==> src/rtl/pwr_reset_seq_pkg.sv <==
// Shared types and constants for the power-up / reset sequencer.
// The state codes are visible on SEQ_STATE, so keep these encodings fixed.
package pwr_reset_seq_pkg;

    localparam int SEQ_STATE_W     = 3;
    localparam int DEF_PU_CYCLES   = 16;
    localparam int DEF_RES_CYCLES  = 8;
    localparam int DEF_CPU_CYCLES  = 4;
    localparam int DEF_DEB_CYCLES  = 3;
    localparam int DEF_CNT_W       = 8;

    typedef enum logic [SEQ_STATE_W-1:0] {
        ST_IDLE     = 3'd0,
        ST_PWR_WAIT = 3'd1,
        ST_RES_WAIT = 3'd2,
        ST_CPU_WAIT = 3'd3,
        ST_CE_EN    = 3'd4,
        ST_RUN      = 3'd5
    } seq_state_e;

    // The three states whose dwell is measured by the shared counter
    function automatic logic is_timed(seq_state_e s);
        return (s == ST_PWR_WAIT) || (s == ST_RES_WAIT) || (s == ST_CPU_WAIT);
    endfunction

endpackage

==> src/rtl/pwr_reset_seq_ctrl_if.sv <==
// Control/status bundle between the sequencer (slave) and the surrounding
// system (master): clock-stable and restart requests in, qualifiers out.
interface pwr_reset_seq_ctrl_if;
    import pwr_reset_seq_pkg::*;

    logic                   CLK_STABLE;
    logic                   SW_RESTART;
    logic                   PUONOUT;
    logic                   RESB;
    logic                   CPURSOUTB;
    logic                   CE0;
    logic                   SEQ_DONE;
    logic [SEQ_STATE_W-1:0] SEQ_STATE;

    modport master (
        output CLK_STABLE, SW_RESTART,
        input  PUONOUT, RESB, CPURSOUTB, CE0, SEQ_DONE, SEQ_STATE
    );

    modport slave (
        input  CLK_STABLE, SW_RESTART,
        output PUONOUT, RESB, CPURSOUTB, CE0, SEQ_DONE, SEQ_STATE
    );

endinterface

==> src/rtl/ext_resb_filter.sv <==
// Synchronizes the asynchronous EXT_RESB pin and debounces its release.
// A low sample drops 'released' immediately; release needs DEB_CYCLES highs.
module ext_resb_filter #(
    parameter int DEB_CYCLES = 3,
    parameter int CNT_W      = 8
) (
    input  logic clk,
    input  logic rst,
    input  logic i_ext_resb,
    output logic o_released
);

    localparam logic [CNT_W-1:0] L_DEB_LAST = CNT_W'(DEB_CYCLES - 1);
    localparam logic [CNT_W-1:0] L_ONE      = CNT_W'(1);

    logic             r_sync1;
    logic             r_sync2;
    logic [CNT_W-1:0] r_deb_cnt;
    logic             r_released;

    always_ff @(posedge clk) begin
        if (rst) begin
            r_sync1    <= 1'b0;
            r_sync2    <= 1'b0;
            r_deb_cnt  <= '0;
            r_released <= 1'b0;
        end else begin
            r_sync1 <= i_ext_resb;
            r_sync2 <= r_sync1;
            if (!r_sync2) begin
                r_deb_cnt  <= '0;
                r_released <= 1'b0;
            end else if (!r_released) begin
                // The counter holds at its last value once released is set
                if (r_deb_cnt == L_DEB_LAST) begin
                    r_released <= 1'b1;
                end else begin
                    r_deb_cnt <= r_deb_cnt + L_ONE;
                end
            end
        end
    end

    assign o_released = r_released;

endmodule

==> src/rtl/pwr_reset_seq_ctrl.sv <==
// Power-up / reset sequencer: walks PUONOUT, RESB, CPURSOUTB, CE0 high in a
// fixed order with programmable dwells, aborting to IDLE on reset or clock loss.
module pwr_reset_seq_ctrl
    import pwr_reset_seq_pkg::*;
#(
    parameter int PU_CYCLES  = DEF_PU_CYCLES,
    parameter int RES_CYCLES = DEF_RES_CYCLES,
    parameter int CPU_CYCLES = DEF_CPU_CYCLES,
    parameter int DEB_CYCLES = DEF_DEB_CYCLES,
    parameter int CNT_W      = DEF_CNT_W
) (
    input  logic                 clk,
    input  logic                 rst,
    input  logic                 EXT_RESB,
    pwr_reset_seq_ctrl_if.slave  seq_if
);

    localparam logic [CNT_W-1:0] L_PU_LAST  = CNT_W'(PU_CYCLES - 1);
    localparam logic [CNT_W-1:0] L_RES_LAST = CNT_W'(RES_CYCLES - 1);
    localparam logic [CNT_W-1:0] L_CPU_LAST = CNT_W'(CPU_CYCLES - 1);
    localparam logic [CNT_W-1:0] L_ONE      = CNT_W'(1);

    logic             w_released;
    logic             w_abort;
    seq_state_e       r_state;
    seq_state_e       w_next_state;
    logic [CNT_W-1:0] r_cnt;
    logic [CNT_W-1:0] w_next_cnt;
    logic             r_puonout;
    logic             r_resb;
    logic             r_cpursoutb;
    logic             r_ce0;

    ext_resb_filter #(
        .DEB_CYCLES (DEB_CYCLES),
        .CNT_W      (CNT_W)
    ) u_ext_resb_filter (
        .clk        (clk),
        .rst        (rst),
        .i_ext_resb (EXT_RESB),
        .o_released (w_released)
    );

    // Abort beats warm restart, which beats the normal advance
    always_comb begin
        w_next_state = r_state;
        w_next_cnt   = '0;
        w_abort      = !w_released || !seq_if.CLK_STABLE;

        case (r_state)
            ST_IDLE:     if (w_released && seq_if.CLK_STABLE) w_next_state = ST_PWR_WAIT;
            ST_PWR_WAIT: if (r_cnt == L_PU_LAST)  w_next_state = ST_RES_WAIT;
            ST_RES_WAIT: if (r_cnt == L_RES_LAST) w_next_state = ST_CPU_WAIT;
            ST_CPU_WAIT: if (r_cnt == L_CPU_LAST) w_next_state = ST_CE_EN;
            ST_CE_EN:    w_next_state = ST_RUN;
            ST_RUN:      if (seq_if.SW_RESTART) w_next_state = ST_RES_WAIT;
            default:     w_next_state = ST_IDLE;
        endcase

        if (r_state != ST_IDLE && w_abort) begin
            w_next_state = ST_IDLE;
        end

        if (w_next_state == r_state && is_timed(r_state)) begin
            w_next_cnt = r_cnt + L_ONE;
        end
    end

    // Qualifiers are registered from the next state so they line up with SEQ_STATE
    always_ff @(posedge clk) begin
        if (rst) begin
            r_state     <= ST_IDLE;
            r_cnt       <= '0;
            r_puonout   <= 1'b0;
            r_resb      <= 1'b0;
            r_cpursoutb <= 1'b0;
            r_ce0       <= 1'b0;
        end else begin
            r_state     <= w_next_state;
            r_cnt       <= w_next_cnt;
            r_puonout   <= (w_next_state == ST_RES_WAIT) || (w_next_state == ST_CPU_WAIT) ||
                           (w_next_state == ST_CE_EN)    || (w_next_state == ST_RUN);
            r_resb      <= (w_next_state == ST_CPU_WAIT) || (w_next_state == ST_CE_EN) ||
                           (w_next_state == ST_RUN);
            r_cpursoutb <= (w_next_state == ST_CE_EN) || (w_next_state == ST_RUN);
            r_ce0       <= (w_next_state == ST_RUN);
        end
    end

    assign seq_if.PUONOUT   = r_puonout;
    assign seq_if.RESB      = r_resb;
    assign seq_if.CPURSOUTB = r_cpursoutb;
    assign seq_if.CE0       = r_ce0;
    assign seq_if.SEQ_DONE  = r_ce0;
    assign seq_if.SEQ_STATE = r_state;

endmodule
==> src/flat_wrapper.sv <==
// flat-port wrapper written by rule: the top's interface ports become plain ports
module pwr_reset_seq_ctrl_flat import pwr_reset_seq_pkg::*;
#(
    parameter int PU_CYCLES  = DEF_PU_CYCLES,
    parameter int RES_CYCLES = DEF_RES_CYCLES,
    parameter int CPU_CYCLES = DEF_CPU_CYCLES,
    parameter int DEB_CYCLES = DEF_DEB_CYCLES,
    parameter int CNT_W      = DEF_CNT_W
)
  (clk, rst, EXT_RESB, seq_if_CLK_STABLE, seq_if_SW_RESTART, seq_if_PUONOUT, seq_if_RESB, seq_if_CPURSOUTB, seq_if_CE0, seq_if_SEQ_DONE, seq_if_SEQ_STATE);
  pwr_reset_seq_ctrl_if seq_if_i ();
  input  logic clk;
  input  logic rst;
  input  logic EXT_RESB;
  input wire logic [$bits(seq_if_i.CLK_STABLE)-1:0] seq_if_CLK_STABLE;
  input wire logic [$bits(seq_if_i.SW_RESTART)-1:0] seq_if_SW_RESTART;
  output wire logic [$bits(seq_if_i.PUONOUT)-1:0] seq_if_PUONOUT;
  output wire logic [$bits(seq_if_i.RESB)-1:0] seq_if_RESB;
  output wire logic [$bits(seq_if_i.CPURSOUTB)-1:0] seq_if_CPURSOUTB;
  output wire logic [$bits(seq_if_i.CE0)-1:0] seq_if_CE0;
  output wire logic [$bits(seq_if_i.SEQ_DONE)-1:0] seq_if_SEQ_DONE;
  output wire logic [$bits(seq_if_i.SEQ_STATE)-1:0] seq_if_SEQ_STATE;
  assign seq_if_i.CLK_STABLE = seq_if_CLK_STABLE;
  assign seq_if_i.SW_RESTART = seq_if_SW_RESTART;
  assign seq_if_PUONOUT = seq_if_i.PUONOUT;
  assign seq_if_RESB = seq_if_i.RESB;
  assign seq_if_CPURSOUTB = seq_if_i.CPURSOUTB;
  assign seq_if_CE0 = seq_if_i.CE0;
  assign seq_if_SEQ_DONE = seq_if_i.SEQ_DONE;
  assign seq_if_SEQ_STATE = seq_if_i.SEQ_STATE;
  pwr_reset_seq_ctrl #(.PU_CYCLES(PU_CYCLES), .RES_CYCLES(RES_CYCLES), .CPU_CYCLES(CPU_CYCLES), .DEB_CYCLES(DEB_CYCLES), .CNT_W(CNT_W)) u_core (.clk(clk), .rst(rst), .EXT_RESB(EXT_RESB), .seq_if(seq_if_i));
endmodule
==> config.mk <==
export PLATFORM = ihp-sg13g2
export DESIGN_NAME = pwr_reset_seq_ctrl_flat
export DESIGN_NICKNAME = d
export VERILOG_FILES = /design/src/rtl/pwr_reset_seq_pkg.sv /design/src/rtl/pwr_reset_seq_ctrl_if.sv /design/src/rtl/ext_resb_filter.sv /design/src/rtl/pwr_reset_seq_ctrl.sv /design/src/flat_wrapper.sv
export SDC_FILE = /design/constraint.sdc
export NUM_CORES = 1
export LEC_CHECK = 0
export BUFFER_PORTS_ARGS = -buffer_cell sg13g2_buf_4
export CAP_MARGIN = 20
export CORE_MARGIN = 20
export CORE_UTILIZATION = 25
export DETAILED_ROUTE_END_ITERATION = 12
export HOLD_SLACK_MARGIN = 0.03
export SLEW_MARGIN = 20
export SYNTH_ARGS = -nofsm -noshare
export SYNTH_HDL_FRONTEND = slang
export SYNTH_HIERARCHICAL = 1
export SYNTH_SLANG_ARGS = --single-unit
export TNS_END_PERCENT = 5
==> constraint.sdc <==
create_clock -name clk -period 1.3 [get_ports clk]
set_clock_uncertainty 0.1 [all_clocks]
set_input_delay 0.26 -clock clk [delete_from_list [all_inputs] [get_ports clk]]
set_output_delay 0.26 -clock clk [all_outputs]
set_load 0.01 [all_outputs]
-- Word-level counts from Yosys, hierarchy flattened
Cells that the tools add are included.
Widths: inputs -> output; s select.
- bits of input ports: 5
- bits in writable memories: 0
- output and inout bits: 8
- register bits: 26
- memory bits (read-only): 0
- bits in latches: 0
- memories: 0
- bitwise operators: 4
- muxes and demuxes: 9
- div/mod/pow operators: 0
- shift operators: 0
- $lt $le $gt $ge: 0
- equal/unequal tests: 14
- multiply operators: 0
- reduce and logical (&&, ||, !) cells: 19
- add/sub/neg operators: 2
- operators with widths (kind ; count):
    $mux 3 ; 6
    $pmux 3 s6 ; 1
    $add 8x1->8 const B ; 2
    $eq 8x2->1 const B ; 2
    $eq 3x2->1 const B ; 4
    $eq 3x3->1 const B ; 4
    $logic_or 1x1->1 ; 9
    $eq 8x3->1 const B ; 1
    $eq 8x4->1 const B ; 1
    $not 1->1 ; 4
    $reduce_or 2->1 ; 2
    $eq 3x1->1 const B ; 1
    $eq 3x3->1 ; 1
    $logic_and 1x1->1 ; 3
    $logic_not 3->1 ; 1
    $reduce_bool 3->1 ; 1
    $logic_not 1->1 ; 2
    $mux 1 ; 2
    $reduce_and 2->1 ; 1

-- Longest topological paths before layout
Gate-level depths: netlist (run 1).
- depth in word-level cells: 8
- mapped depth: 6
- mapped depth without buffers: 5

-- By module
Netlist (run 1), hierarchy kept.
- by module, submodules not included (module ; sequential area each (µm²) ; cells an instance ; instances ; area each (µm²)):
    pwr_reset_seq_ctrl ; 685.8 ; 84 ; 1 ; 1397.1
    ext_resb_filter ; 538.9 ; 54 ; 1 ; 985.2

-- Least setup slack after synthesis (run 1)
Ideal clock, no wire load.
- path kind: reg2reg
- start: register u_core.r_cnt[4]
- end: register u_core.r_cnt[0]
- library setup time: 0.122 ns
- stages on the path, launching flop included: 6
- path slack: 0.047 ns
- buffers on the path: 0
- data arrival time: 1.031 ns
- data required time: 1.078 ns
- cell sequence: dfrbpq_1 > or4_1 > nor4_2 > a221oi_1 > o21ai_1 > nor2b_1
- cells in the longest elaborated chain, start to end: 8
- RTL lines (item ; RTL line ; source):
    from (decl) ; pwr_reset_seq_ctrl.sv:27 ; logic [CNT_W-1:0] r_cnt;
    from (signal assigned) ; pwr_reset_seq_ctrl.sv:80 ; r_cnt <= w_next_cnt;
    $eq 8x2->1 (tied with other cells) ; pwr_reset_seq_ctrl.sv:54 ; ST_CPU_WAIT: if (r_cnt == L_CPU_LAST) w_next_state = ST_CE_EN;
    $mux 3 (on tied branches) ; pwr_reset_seq_ctrl.sv:54, pwr_reset_seq_ctrl.sv:52, pwr_reset_seq_ctrl.sv:53 ;
    $pmux 3 s6 (*) ; pwr_reset_seq_ctrl.sv:50 ; case (r_state)
    $mux 3 (*) ; pwr_reset_seq_ctrl.sv:60 ; if (r_state != ST_IDLE && w_abort) begin
    $eq 3x3->1 (*) ; pwr_reset_seq_ctrl.sv:64 ; if (w_next_state == r_state && is_timed(r_state)) begin
    $logic_and 1x1->1 (*) ; pwr_reset_seq_ctrl.sv:64 ;
    $not 1->1 (no line) (*) ; - ;
    $reduce_or 2->1 (no line) (*) ; - ;
Every way passes the cells marked *; elsewhere a longest branch is shown, timed or not.
A chain may end at the register's enable or synchronous reset.

-- Final worst setup path (run 1)
- start: register u_core.r_cnt[7]
- end: register u_core.r_resb (netlist: u_core/seq_if.RESB)
- cells in the longest elaborated chain, start to end: 7
- RTL lines (item ; RTL line ; source):
    $eq 8x2->1 (tied with other cells) ; pwr_reset_seq_ctrl.sv:54 ;
    $mux 3 (on tied branches) ; pwr_reset_seq_ctrl.sv:54, pwr_reset_seq_ctrl.sv:52, pwr_reset_seq_ctrl.sv:53 ;
    $pmux 3 s6 (*) ; pwr_reset_seq_ctrl.sv:50 ;
    $mux 3 (*) ; pwr_reset_seq_ctrl.sv:60 ;
    $eq 3x2->1 / $eq 3x3->1 (equally long branches) ; pwr_reset_seq_ctrl.sv:83 ; r_resb <= (w_next_state == ST_CPU_WAIT) || (w_next_state == ST_CE_EN) ||
    $logic_or 1x1->1 ; pwr_reset_seq_ctrl.sv:83 ;
    $logic_or 1x1->1 (*) ; pwr_reset_seq_ctrl.sv:83 ;
    to (signal assigned) ; pwr_reset_seq_ctrl.sv:83 ;
    to (decl) ; pwr_reset_seq_ctrl.sv:30 ; logic r_resb;
Marked as above.

==> results.json, run 1 <==
{
  "crit_required_ps": 1280,
  "cpMaxStageDelayCell": "or4_1",
  "relSlewSlack_pct": 88.6,
  "grt_pass1_wl_um": 5630,
  "status": "complete, no violations",
  "wl_per_cell_um": 18.3,
  "maxSlewViolCount": 0,
  "r2r_slack_ps": 40,
  "setup_viol": 0,
  "drt-vias-per-instance": 5.27,
  "start_util_pct": 25.9,
  "cts_setup_buffers": 0,
  "dp_slack_ps": 54.0,
  "grtUsageTotal_pct": 2.63,
  "dieArea_um2": 18900,
  "cellPowerDensity_nw_per_um2": 484,
  "holdPathStages": 2,
  "critical_path_class": "reg2reg",
  "cts_made_buffers": 5,
  "drc": 0,
  "die_x_um": 138,
  "gr-total-overflow": 0,
  "hold_class": "in2reg",
  "syn_avg_cell_area_um2": 17.3,
  "ys_ff_latch": 25,
  "hold_path.startpoint": "rst",
  "crit_top_cell": "or4_1",
  "synth_seq_area_share_pct": 51.4,
  "nNetsFinal": 192,
  "fanout_violations": 0,
  "p_switching_uw": 183,
  "fillCellCount": 614,
  "worstMarginPinSlew_ps": 286,
  "place_congestion": 0.490,
  "ys_warn_count": 5,
  "setup_ws_ps": 42.2,
  "io_pins": 13,
  "final_hold_viol_count": 0,
  "first_pass_iters": 4,
  "syn_area_um2": 2380,
  "reg2reg_depth": 6,
  "grt_busiest_layer": "Metal2",
  "switching_share_pct": 13.2,
  "p_int_uw": 1200,
  "die_h_um": 138,
  "n_tap_cell": 0,
  "cts_max_path_buffers": 2,
  "final_cells": 188,
  "end_kind": "register",
  "grt_pass1_vias": 1002,
  "hold_end": "u_core/u_ext_resb_filter/r_sync1",
  "grt_max_degree": 9,
  "grtUsagemetal4_pct": 0,
  "ys.flop_type": "dfrbpq_1",
  "period_minus_slack_ps": 1260,
  "worst-path-max-fanout": 5,
  "pwr-share-comb_pct": 1.9,
  "cp.arrival_ps": 1240,
  "num_antenna_cells": 0,
  "antenna_found_initial": 0,
  "drt_iter0_drc": 31,
  "dp.cells": 180,
  "place_area_um2": 2770,
  "ctsHoldBuffers": 0,
  "rsz0062_at_grt": "yes",
  "detailed_place_hpwl_um": 2630,
  "path_cells": "or4_1 > buf_1 > or4_1 > a221oi_1 > nand2b_1 > o21ai_1",
  "fin_crit_sh_pct": 96.8,
  "seqPwrFrac_pct": 75.3,
  "final_area_um2": 2860,
  "clk_latency_ps": 190,
  "drive_above_1_share_pct": 12.8,
  "grt_util_metal2_pct": 6.45,
  "syn_to_final_growth_pct": 20.0,
  "cts_tree": "done",
  "clockRootBuffer": "buf_4",
  "final_antenna_net_count": 0,
  "placementRows": 25,
  "timing.rr.end": "u_core/seq_if.RESB",
  "slowest_delay_ps": 250,
  "clk_pin_slew_ps": 50,
  "syn_inst": 138,
  "startpoint_type": "register",
  "htreeDepth": 2,
  "cts.sinks": 25,
  "power.leakage_uw": 0.405,
  "p_total_uw": 1380,
  "portBuffers": 12,
  "fmax_mhz": 795,
  "cts_resized": 0,
  "vias": 991,
  "core_area_um2": 9210,
  "totalWireLength_um": 3440,
  "timing.rr.start": "u_core/r_cnt[7]",
  "power_frac_clock_pct": 22.8,
  "multi_input_comb_area_um2": 1050,
  "use_metal3_pct": 4.31,
  "maxCapViolations": 0,
  "regArea_um2": 1230,
  "irDropWorstVdd_mv": 3.40,
  "ys_types": 30
}
## power by group through the flow
stage / Combinational (µW) / Clock, µW / Sequential (µW)
floorplan: 15.0 / 0 / 1060
global placement: 25.4 / 0 / 1060
detailed placement: 25.8 / 0 / 1060
CTS: 25.9 / 330 / 1040
global route: 30.1 / 351 / 1040
finish: 26.3 / 316 / 1040
## sequential cells by signal, summed over array words and instances, names as in the netlist
name,cells
u_core/r_cnt,8
u_core/seq_if.CE0,1
u_core/seq_if.PUONOUT,1
u_core/seq_if.RESB,1
u_core/seq_if.SEQ_STATE,3
u_core/u_ext_resb_filter/o_released,1
u_core/u_ext_resb_filter/r_deb_cnt,8
u_core/u_ext_resb_filter/r_sync1,1
u_core/u_ext_resb_filter/r_sync2,1
## final cells by class
cell class / instances / area share (%)
flip-flops and latches: 25 / 43.0
clock buffers: 5 / 2.54
inverters: 8 / 1.52
multi-input cells: 98 / 36.9
clock inverters: 3 / 0.571
repair buffers: 24 / 9.20
tie cells: 25 / 6.35
## cell families after synthesis
logic type             synth area share [%]
AND/OR/NAND/NOR                        28.8
flip-flops                             51.4
AO/OA/AOI/OAI                          5.71
buffers and inverters                  3.73
XOR/XNOR                               6.70
multiplexers                           3.05
other                                 0.609
## worst max-delay path: cells and delay by family, from the launching register on
family                 cells  cell delay (ps)
AO/OA/AOI/OAI              2              200
buffers and inverters      1              100
flip-flops                 1              200
AND/OR/NAND/NOR            3              540
## synth_stat cells, types with 4 or more instances
cell type | n | area share, %
inv_1 | 8 | 1.8
nand2_1 | 6 | 1.8
and2_1 | 12 | 4.6
nor2b_1 | 7 | 2.7
xnor2_1 | 9 | 5.5
o21ai_1 | 4 | 1.5
nor2_1 | 11 | 3.4
a21oi_1 | 5 | 1.9
dfrbpq_1 | 25 | 51
mux2_1 | 4 | 3.0
nand2b_1 | 6 | 2.3
nor3_1 | 5 | 1.9
nand3_1 | 6 | 2.3
## how the worst max path moves through the flow
stage | depth (start not counted) | slack, ps | from | to
2_1_floorplan | 5 | 50 | u_core/r_cnt[4] | u_core/r_cnt[0]
3_3_place_gp | 6 | 60 | u_core/r_cnt[6] | u_core/seq_if.RESB
3_5_place_dp | 6 | 50 | u_core/r_cnt[6] | u_core/seq_if.RESB
4_1_cts | 6 | 40 | u_core/r_cnt[6] | u_core/seq_if.RESB
5_1_grt | 6 | -4 | u_core/r_cnt[4] | u_core/seq_if.RESB
6_report | 6 | 40 | u_core/r_cnt[7] | u_core/seq_if.RESB
## metal layers
| metal | share of wire [%] | wire, µm |
|---|---|---|
| Metal3 | 43 | 1480 |
| Metal4 | 0.55 | 19 |
| Metal2 | 56 | 1950 |
| Metal5 | 0 | 0 |
## cells in the final DEF (no fill, tap or decap), drive strengths merged
cell type  Yosys  layout
and4           2       2
mux2           4       4
nor4           3       3
tiehi          2      25
or3            3       3
nor2b          7       7
nor2          11      11
nand2b         6       6
nand3          6       6
or4            2       2
a21oi          5       5
nand3b         3       3
dfrbpq        25      25
a21o           2       2
or2            1       1
nand4          2       2
o21ai          4       4
xor2           2       2
and2          12      12
and3           1       1
nor3           5       5
a221oi         2       2
buf            5      29
nand2          6       6
xnor2          9       9
inv            8      11
## per-stage QoR
stage / setup TNS [ps] / hold slack [ps] / util (%)
after detailed placement: 0 / 149 / 30.0
final: 0 / 112 / 31.1
after global routing: -4.50 / 105 / 31.1
after CTS: 0 / 109 / 31.0
after floorplan: 0 / 143 / -
after global placement: 0 / 149 / 30.0
Note: power is estimated with default switching activity, not from simulation.
==> run 2, diff against run 1 <==
==> constraint.sdc (replaced) <==
create_clock -name clk -period 1.1 [get_ports clk]
set_clock_uncertainty 0.1 [all_clocks]
set_input_delay 0.22 -clock clk [delete_from_list [all_inputs] [get_ports clk]]
set_output_delay 0.22 -clock clk [all_outputs]
set_load 0.01 [all_outputs]
==> results.json, run 2 (synthesis results as in run 1) <==
{
  "setup_ws_ps": -126,
  "critical_path_class": "reg2reg",
  "power.leakage_uw": 0.400,
  "die_x_um": 138,
  "syn_to_final_growth_pct": 27.6,
  "totalWireLength_um": 3630,
  "maxSlewViolCount": 0,
  "irDropWorstVdd_mv": 8.04,
  "fmax_mhz": 816,
  "clk_pin_slew_ps": 50,
  "worstMarginPinSlew_ps": 217,
  "place_area_um2": 2910,
  "detailed_place_hpwl_um": 2830,
  "clk_latency_ps": 190,
  "startpoint_type": "register",
  "dp.cells": 197,
  "n_tap_cell": 0,
  "grt_pass1_vias": 1074,
  "drive_above_1_share_pct": 16.9,
  "final_antenna_net_count": 0,
  "cts_tree": "done",
  "io_pins": 13,
  "core_area_um2": 9210,
  "drt-vias-per-instance": 5.07,
  "maxCapViolations": 0,
  "cellPowerDensity_nw_per_um2": 539,
  "final_hold_viol_count": 0,
  "place_congestion": 0.490,
  "wl_metal4_um": 66,
  "relSlewSlack_pct": 91.4,
  "violations": "setup timing",
  "final_common_cell": "tiehi",
  "drt_iter0_drc": 51,
  "gr-total-overflow": 0,
  "hold_class": "in2reg",
  "final_area_um2": 3040,
  "drc": 0,
  "placementRows": 25,
  "crit_required_ps": 1080,
  "grtUsageTotal_pct": 2.78,
  "dieArea_um2": 18900,
  "final_cells": 207,
  "layout_common_cells": "tiehi (25), buf_1 (24), dfrbpq_1 (22), buf_4 (18), and2_1 (12)",
  "cts.sinks": 25,
  "clockRootBuffer": "buf_4",
  "worst-path-max-fanout": 4,
  "metal3_length_um": 1530,
  "nNetsFinal": 211,
  "vias": 1050,
  "ctsHoldBuffers": 0,
  "status": "finished with violations",
  "cp.arrival_ps": 1210,
  "metal2_length_um": 2040,
  "antenna_found_initial": 0,
  "die_h_um": 138,
  "htreeDepth": 2,
  "portBuffers": 12,
  "period_minus_slack_ps": 1230,
  "fanout_violations": 0,
  "cts_made_buffers": 5,
  "fin_crit_sh_pct": 111,
  "final_util_pct": 33.0,
  "first_pass_iters": 4,
  "fillCellCount": 602,
  "wl_per_cell_um": 17.5,
  "start_util_pct": 25.9,
  "hold_ws_ps": 69.9,
  "cts_max_path_buffers": 2,
  "grt_pass1_wl_um": 6000,
  "num_antenna_cells": 0,
  "grt_max_degree": 9,
  "p_total_uw": 1640,
  "rsz0062_at_grt": "yes",
  "setup_viol": 13,
  "end_kind": "register"
}
## run 2: path summary, 6_finish.rpt
| path | from | endpoint | slack [ps] | depth (start not counted) |
|---|---|---|---|---|
| setup / recovery | u_core/r_cnt[4] | u_core/seq_if.RESB | -130 | 6 |
| setup reg to reg | u_core/r_cnt[4] | u_core/seq_if.RESB | -130 | 6 |
| hold reg to reg | u_core/u_ext_resb_filter/r_sync1 | u_core/u_ext_resb_filter/r_sync2 | 160 | 1 |
| hold / removal | EXT_RESB | u_core/u_ext_resb_filter/r_sync1 | 70 | 2 |
## run 2: power by group
group / internal (µW) / switching [µW]
Sequential: 1230 / 1.14
Combinational: 13.5 / 18.9
Clock: 176 / 200
Total: 1420 / 220
## run 2: through the flow
step           worst slack (ps)  TNS [ps]
2_1_floorplan             -79.3      -570
3_3_place_gp              -78.3      -824
3_5_place_dp               -110     -1040
4_1_cts                    -118     -1200
5_1_grt                    -191     -2100
6_report                   -126     -1310
## run 2: critical path: stages, from the launching register on
cell and delay (ps):
dfrbpq_1 180, or4_1 250, buf_1 110, or4_1 160, a221oi_1 130, nand2b_1 120, o21ai_1 60
## run 2: area by class of cell
| class | count | area, µm² | share of cell area [%] |
|---|---|---|---|
| timing repair buffer | 43 | 417 | 13.7 |
| sequential | 25 | 1230 | 40.5 |
| clock buffer | 5 | 72.6 | 2.39 |
| inverter | 8 | 43.5 | 1.43 |
| multi-input combinational | 98 | 1080 | 35.5 |
| clock inverter | 3 | 16.3 | 0.537 |
| tie | 25 | 181 | 5.97 |
## run 2: repair_timing
action                     4_1_cts  5_1_grt
setup buffers                    0        2
resized for setup                0        6
gates cloned                     0        0
pin swaps                        1        3
setup endpoints to repair       14       17
## run 2: per-layer routing
metal   part of all wire (%)  GRT usage, %  up-vias
Metal4                   1.8             0        0
Metal3                    42          4.40       11
Metal2                    56          7.04      446
Metal5                     0             0        -
Metal1                     -             -      593
